## config.mk

```make
export PLATFORM = ihp-sg13g2
export DESIGN_NAME = ir_move_sequencer
export DESIGN_NICKNAME = d
export VERILOG_FILES = /design/src/rtl/ir_move_sequencer.sv
export SDC_FILE = /design/constraint.sdc
export NUM_CORES = 1
export LEC_CHECK = 0
export ABC_AREA = 1
export BUFFER_PORTS_ARGS = -buffer_cell sg13g2_buf_2
export CORE_MARGIN = 20
export CORE_UTILIZATION = 40
export DETAILED_ROUTE_END_ITERATION = 8
export PLACE_DENSITY = 0.6
export SLEW_MARGIN = 20
export SYNTH_ARGS = -nofsm -noshare
export SYNTH_HDL_FRONTEND = slang
export SYNTH_SLANG_ARGS = --single-unit
```

## constraint.sdc

```tcl
create_clock -name clock -period 1.55 [get_ports clock]
set_input_delay 0.155 -clock clock [delete_from_list [all_inputs] [get_ports clock]]
set_output_delay 0.155 -clock clock [all_outputs]
set_load 0.02 [all_outputs]
```

## src/rtl/ir_move_sequencer.sv

```systemverilog
// ----------------------------------------------------------------------------
// ir_move_sequencer
//
// Purpose:
//    Queues up to four 12-bit move commands and plays them out one at a time.
//    For each command the IR transmitter is enabled for a fixed number of
//    cycles. The block then waits for a time proportional to the move size
//    (r + theta + 1 units) and pulses move_done. After that it returns to
//    IDLE, where the next queued command, if any, is picked up.
//
// Parameters:
//    IR_TRANSMIT_DELAY_COUNT : cycles transmit_ir stays high per command (>= 1)
//    MOVE_DELAY_FACTOR       : cycles per move unit (>= 1)
//
// Ports:
//    clock        in   rising-edge clock
//    reset        in   asynchronous active-high reset
//    cmd_data     in   [11:0] move command, r = [7:0], theta = [11:8]
//    cmd_valid    in   requester offers cmd_data
//    cmd_ready    out  queue has room (queue_count < 4)
//    flush        in   drop every queued command that has not started
//    move_command out  [11:0] command currently being executed
//    transmit_ir  out  IR transmitter enable
//    busy         out  high whenever the sequencer is not IDLE
//    move_done    out  one-cycle pulse at the end of each move
//    queue_count  out  [2:0] number of queued commands, 0..4
// ----------------------------------------------------------------------------
module ir_move_sequencer #(
   parameter int IR_TRANSMIT_DELAY_COUNT = 5000000,
   parameter int MOVE_DELAY_FACTOR       = 13500000
) (
   input  logic        clock,
   input  logic        reset,
   input  logic [11:0] cmd_data,
   input  logic        cmd_valid,
   output logic        cmd_ready,
   input  logic        flush,
   output logic [11:0] move_command,
   output logic        transmit_ir,
   output logic        busy,
   output logic        move_done,
   output logic [2:0]  queue_count
);

   localparam int TX_W = $clog2(IR_TRANSMIT_DELAY_COUNT + 1);
   localparam int IN_W = $clog2(MOVE_DELAY_FACTOR + 1);

   localparam logic [TX_W-1:0] TX_LAST      = TX_W'(IR_TRANSMIT_DELAY_COUNT - 1);
   localparam logic [TX_W-1:0] TX_ONE       = TX_W'(1);
   localparam logic [IN_W-1:0] INNER_RELOAD = IN_W'(MOVE_DELAY_FACTOR);
   localparam logic [IN_W-1:0] INNER_ONE    = IN_W'(1);

   typedef enum logic [1:0] {
      IDLE,
      TRANSMIT,
      MOVE_WAIT,
      DONE
   } state_t;

   state_t state;
   state_t next_state;

   logic [11:0]     fifo_mem [4];
   logic [1:0]      wr_ptr;
   logic [1:0]      rd_ptr;
   logic [2:0]      count;
   logic            push;
   logic            pop;

   logic [TX_W-1:0] tx_count;
   logic [8:0]      unit_count;
   logic [IN_W-1:0] inner_count;
   logic [8:0]      unit_load;

   // The queue takes a command whenever it has room. A flush on the same
   // edge wins, so a command offered alongside a flush is dropped. A pop only
   // happens from IDLE, and never while a flush is discarding the queue.
   assign cmd_ready   = (count < 3'd4);
   assign queue_count = count;
   assign push        = cmd_valid && cmd_ready && !flush;
   assign pop         = (state == IDLE) && (count != 3'd0) && !flush;

   // Move size in units. It is computed 9 bits wide so that 255 + 15 + 1
   // fits without wrapping. A zero command therefore still takes one unit.
   assign unit_load = {1'b0, move_command[7:0]} + {5'b0_0000, move_command[11:8]} + 9'd1;

   // FIFO storage. This has no reset: the contents are only meaningful
   // between the pointers, and the pointers themselves are reset.
   always_ff @(posedge clock) begin
      if (push) begin
         fifo_mem[wr_ptr] <= cmd_data;
      end
   end

   // FIFO bookkeeping. A flush collapses the queue by snapping the read
   // pointer onto the write pointer. A simultaneous push and pop leave the
   // count unchanged while both pointers advance, which keeps the order intact.
   always_ff @(posedge clock or posedge reset) begin
      if (reset) begin
         wr_ptr <= 2'd0;
         rd_ptr <= 2'd0;
         count  <= 3'd0;
      end else if (flush) begin
         rd_ptr <= wr_ptr;
         count  <= 3'd0;
      end else begin
         if (push) begin
            wr_ptr <= wr_ptr + 2'd1;
         end
         if (pop) begin
            rd_ptr <= rd_ptr + 2'd1;
         end
         if (push && !pop) begin
            count <= count + 3'd1;
         end else if (pop && !push) begin
            count <= count - 3'd1;
         end
      end
   end

   // State register.
   always_ff @(posedge clock or posedge reset) begin
      if (reset) begin
         state <= IDLE;
      end else begin
         state <= next_state;
      end
   end

   // Next-state logic. TRANSMIT ends after its last counted cycle. MOVE_WAIT
   // ends when both the inner cycle counter and the unit counter reach one,
   // which is the final cycle of the final unit.
   always_comb begin
      next_state = state;
      case (state)
         IDLE: begin
            if (pop) begin
               next_state = TRANSMIT;
            end
         end
         TRANSMIT: begin
            if (tx_count == TX_LAST) begin
               next_state = MOVE_WAIT;
            end
         end
         MOVE_WAIT: begin
            if ((inner_count == INNER_ONE) && (unit_count == 9'd1)) begin
               next_state = DONE;
            end
         end
         DONE: begin
            next_state = IDLE;
         end
         default: begin
            next_state = IDLE;
         end
      endcase
   end

   // Outputs decode directly from the state. Because of this, a reset drops
   // transmit_ir, busy and move_done immediately, without waiting for a clock.
   always_comb begin
      transmit_ir = (state == TRANSMIT);
      move_done   = (state == DONE);
      busy        = (state != IDLE);
   end

   // Datapath for the current command. The popped command is latched into
   // move_command and held until the next pop. The transmit counter times the
   // IR burst. The unit and inner counters together time the move, and the
   // inner counter is reloaded once per unit.
   always_ff @(posedge clock or posedge reset) begin
      if (reset) begin
         move_command <= 12'h000;
         tx_count     <= '0;
         unit_count   <= 9'd0;
         inner_count  <= '0;
      end else begin
         case (state)
            IDLE: begin
               if (pop) begin
                  move_command <= fifo_mem[rd_ptr];
                  tx_count     <= '0;
               end
            end
            TRANSMIT: begin
               if (tx_count == TX_LAST) begin
                  unit_count  <= unit_load;
                  inner_count <= INNER_RELOAD;
               end else begin
                  tx_count <= tx_count + TX_ONE;
               end
            end
            MOVE_WAIT: begin
               if (inner_count == INNER_ONE) begin
                  if (unit_count > 9'd1) begin
                     unit_count  <= unit_count - 9'd1;
                     inner_count <= INNER_RELOAD;
                  end
               end else begin
                  inner_count <= inner_count - INNER_ONE;
               end
            end
            default: begin
            end
         endcase
      end
   end

endmodule

```

==> impl_metrics.py, run 1 <==
metrics = {
    "final_layout": {
        "layout_common_cells": "133 x nand2_1, 132 x o21ai_1, 125 x dfrbpq_1",
        "layout_commonest_cell": "nand2_1",
        "final_layout_size_suffix_gt1_share_pct": 13.7,
        "layout.nets": 976,
        "syn_to_final_growth_pct": 19.9,
        "antenna_cells": 0,
    },
    "synthesis": {
        "synth.distinct_cells": 35,
        "synth-simple-area-share_pct": 22.8,
        "synth_xor_area_share_pct": 0.739,
        "synth_comb_area_leader": "simple AND/OR/NAND/NOR gates",
        "synth-main-ff-cell": "dfrbpq_1",
        "synth.area.mux_share_pct": 1.54,
        "syn_inst": 797,
        "synth_compound_area_share_pct": 14.6,
        "syn_avg_cell_area_um2": 14.8,
        "syn_area_um2": 11800,
        "synth_top_cell_area_share_pct": 52.0,
        "ys_seq_area_share_pct": 52.0,
        "synthTopCellsByArea": "dfrbpq_1 52%, o21ai_1 10%, nand2_1 8.3%, nor2_1 5.2%, inv_1 4.8%",
        "yosys_warnings": 1,
        "ys_seq_elements": 125,
        "synth_top_area_cell": "dfrbpq_1",
    },
    "detailed_routing": {
        "via_count": 5373,
        "ant_nets": 0,
        "wl_per_cell_um": 20.8,
        "drt_iter0_markers": 214,
        "avgViaCountPerCell": 5.59,
        "routed_wl_um": 20000,
        "route.detailed.drc": 0,
        "drt_pass1_iterations": 4,
    },
    "setup_path": {
        "cpPeakStageDelay_ps": 190,
        "rr_startpoint": "tx_count[1]",
        "endpoint_kind": "register",
        "criticalPathCategory": "register to register",
        "crit_start": "tx_count[1]",
        "path_delay_family": "simple AND/OR/NAND/NOR gates",
        "crit_end": "inner_count[9]",
        "cp_max_fo": 8,
        "cp_slowest_cell": "dfrbpq_1",
        "critPathMostFrequentCell": "nand2_2",
        "worst_ep_arrival_time_ps": 1660,
        "r2r_end": "inner_count[9]",
        "path_cells": "nand3_1 > inv_1 > nand2_2 > nor2_2 > nand2_2 > nand2_2 > nand2_2 > inv_1 > nand2_1 > buf_2 > nor3_1 > nand3b_1",
        "path_buf_inv": 3,
        "path_depth": 12,
        "reg2reg_slack_ps": 140,
        "worst_setup_path_start_kind": "register",
        "worstPathRequired_ps": 1800,
        "reg2reg_depth": 12,
    },
    "clocking": {
        "clkLatencyLatePin_ps": 370,
        "cts.htree.levels": 5,
        "cts_root_buf": "buf_8",
        "clock_sinks": 125,
        "clk_pin_slew_ps": 20,
        "cts_made_buffers": 49,
        "cts_hold_buf": 0,
        "cts_tree": "done",
        "clockBufferDepth": 3,
    },
    "timing": {
        "worst_slack_ps": 139,
        "finalSetupViolations": 0,
        "drv_fanout": 1,
        "fmax_ghz": 0.709,
        "rsz0062_at_grt": "false",
        "hold_viol": 0,
        "period_minus_slack_ps": 1410,
        "period_share_pct": 91.0,
        "relSlewSlack_pct": 88.2,
        "tightest_slew_ps": 295,
        "tns_ps": 0,
        "finalClockSkew_ps": 5.43,
        "drv_slew": 0,
    },
    "min_path": {
        "hold_path_class": "primary input to register",
    },
    "die": {
        "die-area_um2": 44800,
        "io_pins": 35,
        "die_w_um": 212,
        "num_tap_cells": 0,
        "die_h_um": 212,
        "initial_core_util_pct": 41.4,
        "rows": 44,
        "core_um2": 28500,
    },
    "power": {
        "pwr-share-seq_pct": 50.7,
        "p_per_area_nw_per_um2": 779,
        "p_switching_w": 0.00218,
        "comb_power_share_pct": 10.4,
        "power.total_w": 0.0110,
        "vdd_drop_max_mv": 75.2,
        "internal_power_w": 0.00882,
        "leakagePower_nw": 981,
        "power.share.switching_pct": 19.8,
        "clkPwrFrac_pct": 38.8,
    },
    "placement": {
        "post-dp-hpwl_um": 14800,
        "gp_congestion": 0.480,
        "io_buffers": 34,
        "post-place-ws_ps": 70.1,
    },
    "global_route": {
        "grt.total_usage_pct": 6.19,
        "antenna_found_initial": 0,
        "grt-ovfl-total": 0,
        "grt_pass1_wl_um": 32800,
        "grt_max_degree": 17,
        "first_global_vias": 5626,
    },
    "outcome": {
        "status": "finished, violations left",
        "violations": "max-fanout violations",
    },
    "flow_run": {
        "maxCapViolCount": 0,
    },
}
-- power by group through the flow --
stage | combinational, W | sequential [W] | clock (W)
floorplan | 0.000861 | 0.00555 | 0
global placement | 0.00113 | 0.00561 | 0
detailed placement | 0.00114 | 0.00562 | 0
CTS | 0.00116 | 0.00559 | 0.00432
global route | 0.00135 | 0.00564 | 0.00448
finish | 0.00115 | 0.00558 | 0.00427
-- metal layers --
layer	track usage, %	wire [um]	part of all wire (%)	vias up
Metal1	-	-	-	2980
Metal2	15.1	10800	54	2337
Metal3	10.2	8810	44	56
Metal4	0	361	1.8	0
Metal5	0	0	0	-
-- final cells by class --
cell class                 instances  area [um2]
tie                               48         348
inverter                         107         597
multi-input combinational        529        4690
clock inverter                     3        16.3
timing repair buffer             100         855
sequential                       125        6120
fill                            1684       14400
clock buffer                      49        1500
-- worst min-delay path, delay by kind of cell --
kind	cells	cell delay (ps)
compound gates	1	70
buf+inv	2	130
-- logic make-up after synthesis --
| kind of cell | Yosys count |
|---|---|
| xor gates and xnor gates | 6 |
| muxes | 10 |
| buffers and inverters | 142 |
| AOI/OAI and AO/OA | 185 |
| other | 1 |
| and+or+nand+nor | 328 |
| DFF | 125 |
-- cell usage after synthesis, drive strengths merged, types with 4 or more instances --
master,count
nand2,142
a21oi,39
nand2b,7
nor3,16
and2,4
nand4,7
buf,35
a22oi,10
nand3b,5
inv,107
mux2,10
o21ai,132
nand3,37
xnor2,4
nor2b,9
nor2,96
dfrbpq,125
-- worst min-delay path by stage --
stage,start,end,cells after the start
after CTS,cmd_data[6],fifo_mem[1][6],3
after floorplan,fifo_mem[2][0],fifo_mem[2][0],2
after detailed placement,fifo_mem[2][10],fifo_mem[2][10],2
after global routing,cmd_data[6],fifo_mem[0][6],3
final,cmd_data[5],fifo_mem[3][5],3
after global placement,fifo_mem[3][11],fifo_mem[3][11],2
-- timing repair --
item / CTS / global route
setup endpoints to repair: 0 / 9
hold endpoints to repair: 0 / 0
setup buffers: 0 / 6
resized for setup: 0 / 8
-- through the flow --
stage	std cells	area, um2	hold slack (ps)	utilization, %
detailed placement	903	12500	282	43.9
CTS	955	14000	15.6	49.3
finish	961	14100	25.3	49.6
floorplan	844	12100	268	-
global route	961	14100	22.5	49.6
global placement	903	12500	277	43.9
-- registers in the layout, indices dropped and copies added, names as in the netlist --
name and cells:
wr_ptr 2, queue_count 3, rd_ptr 2, move_command 12
inner_count 24, tx_count 23, unit_count 9, state 2
fifo_mem 48
Note: power is estimated with default switching activity, not from simulation.
==> run 2: changes to the inputs <==
CORE_MARGIN = 30   (was 20)
==> impl_metrics.py, run 2 (synthesized netlist as in run 1, its figures left out) <==
metrics = {
    "outcome": {
        "status": "finished, violations left",
        "violations": "max-fanout violations",
    },
    "detailed_routing": {
        "highest_layer": "Metal4",
        "drt_pass1_iterations": 4,
        "wl_metal4_um": 111,
        "via_count": 5396,
        "wl_per_cell_um": 21.7,
        "ant_nets": 0,
        "avgViaCountPerCell": 5.53,
        "wl_metal2_um": 11400,
        "dr_wl_metal3_um": 9660,
        "routed_wl_um": 21100,
        "drt_iter0_markers": 194,
        "route.detailed.drc": 0,
    },
    "clocking": {
        "clk_pin_slew_ps": 20,
        "cts_tree": "done",
        "clockBufferDepth": 3,
        "clkLatencyLatePin_ps": 370,
        "cts_root_buf": "buf_8",
        "cts_made_buffers": 49,
        "clock_sinks": 125,
        "cts.htree.levels": 5,
    },
    "final_layout": {
        "syn_to_final_growth_pct": 20.8,
        "largest-register": "fifo_mem",
        "top_regs": "fifo_mem (48), inner_count (24), tx_count (23)",
        "layout_common_cells": "134 x nand2_1, 132 x o21ai_1, 125 x dfrbpq_1",
        "layout.nets": 990,
        "final_cells": 975,
        "final_layout_size_suffix_gt1_share_pct": 13.4,
        "antenna_cells": 0,
        "layout_commonest_cell": "nand2_1",
        "largest_reg_flops": 48,
    },
    "die": {
        "core_um2": 29100,
        "num_tap_cells": 0,
        "rows": 45,
        "die-area_um2": 53700,
        "io_pins": 35,
        "die_h_um": 232,
        "initial_core_util_pct": 40.4,
        "die_w_um": 232,
    },
    "placement": {
        "io_buffers": 34,
        "post-place-ws_ps": 88.8,
        "numPlacedInstances": 913,
        "gp_congestion": 0.484,
        "post-dp-hpwl_um": 15900,
    },
    "power": {
        "power.share.switching_pct": 19.9,
        "p_per_area_nw_per_um2": 774,
        "clkPwrFrac_pct": 38.8,
        "pwr-share-seq_pct": 50.7,
        "p_switching_w": 0.00219,
        "leakagePower_nw": 1010,
        "power.total_w": 0.0110,
        "comb_power_share_pct": 10.5,
        "internal_power_w": 0.00883,
        "vdd_drop_max_mv": 9.13,
    },
    "setup_path": {
        "critPathMostFrequentCell": "nor2_1",
        "cp_max_fo": 6,
        "cpPeakStageDelay_ps": 190,
        "worst_ep_arrival_time_ps": 1660,
        "cp_slowest_cell": "dfrbpq_1",
        "path_cells": "nor2_1 > nand3_1 > nor2_1 > nand2_1 > nor2_1 > nand2_1 > nor2b_2 > nand2_2 > buf_4 > buf_1 > nand3_1",
        "reg2reg_slack_ps": 130,
        "worstPathRequired_ps": 1790,
        "endpoint_kind": "register",
        "worst_setup_path_start_kind": "register",
        "reg2reg_depth": 11,
        "r2r_end": "inner_count[18]",
        "rr_startpoint": "inner_count[9]",
        "criticalPathCategory": "register to register",
    },
    "timing": {
        "period_share_pct": 91.6,
        "hold_viol": 0,
        "period_minus_slack_ps": 1420,
        "finalClockSkew_ps": 4.45,
        "finalSetupViolations": 0,
        "relSlewSlack_pct": 85.2,
        "drv_fanout": 1,
        "tightest_slew_ps": 372,
        "fmax_ghz": 0.704,
        "worst_slack_ps": 130,
        "drv_slew": 0,
    },
    "global_route": {
        "first_global_vias": 5694,
        "grt-ovfl-total": 0,
        "grt_max_degree": 17,
        "grt_pass1_wl_um": 34400,
        "antenna_found_initial": 0,
        "grt.total_usage_pct": 5.39,
    },
    "min_path": {
        "hold_path_class": "primary input to register",
        "holdPathEnd": "rd_ptr[1]",
        "whs_path_depth": 3,
        "hold_path_startpoint": "flush",
    },
    "flow_run": {
        "maxCapViolCount": 0,
    },
}
run 2: worst max-delay path: cells and delay by family (launching register included):
family,cells,cell delay (ps)
simple gates,9,840
buf+inv,2,250
flops,1,190
run 2: timing repair:
item	4_1_cts	5_1_grt
hold buffers	0	0
setup buffers	0	10
gates resized for setup	0	7
setup endpoints to repair	0	30
run 2: worst max path at each step:
stage / start / to / slack, ps / depth (start not counted)
final: inner_count[9] / inner_count[18] / 130 / 11
after CTS: inner_count[0] / inner_count[23] / 70 / 8
after global routing: inner_count[9] / inner_count[18] / -20 / 11
after detailed placement: tx_count[12] / inner_count[11] / 90 / 13
after floorplan: queue_count[2] / tx_count[13] / 200 / 10
after global placement: state[1] / tx_count[14] / 100 / 11
run 2: routing by layer:
layer | global-route usage [%] | vias to the layer above
Metal2 | 12.7 | 2353
Metal4 | 0 | 0
Metal3 | 9.23 | 32
Metal5 | 0 | -
Metal1 | - | 3011
run 2: layout make-up:
cell class / count / area, um2
Fill cell: 1741 / 14900
Tie cell: 48 / 348
Timing Repair Buffer: 114 / 962
Clock buffer: 49 / 1500
Multi-Input combinational cell: 529 / 4690
Inverter: 107 / 593
Clock inverter: 3 / 16.3
Sequential cell: 125 / 6120
run 2: stage by stage:
step | cell area [um2] | setup TNS, ps | utilization [%] | hold slack, ps
after floorplan | 12100 | 0 | - | 268
after global placement | 12600 | 0 | 43.2 | 278
after detailed placement | 12600 | 0 | 43.2 | 281
after CTS | 14100 | 0 | 48.4 | 6.58
after global routing | 14200 | -38.8 | 48.8 | 14.2
final | 14200 | 0 | 48.8 | 25.2
run 2: power groups by stage:
stage                     Sequential (W)  Combinational, W  Clock, W
after CTS                        0.00560           0.00117   0.00433
after floorplan                  0.00555          0.000861         0
after global routing             0.00565           0.00135   0.00448
after global placement           0.00561           0.00113         0
final                            0.00559           0.00115   0.00428
after detailed placement         0.00563           0.00116         0
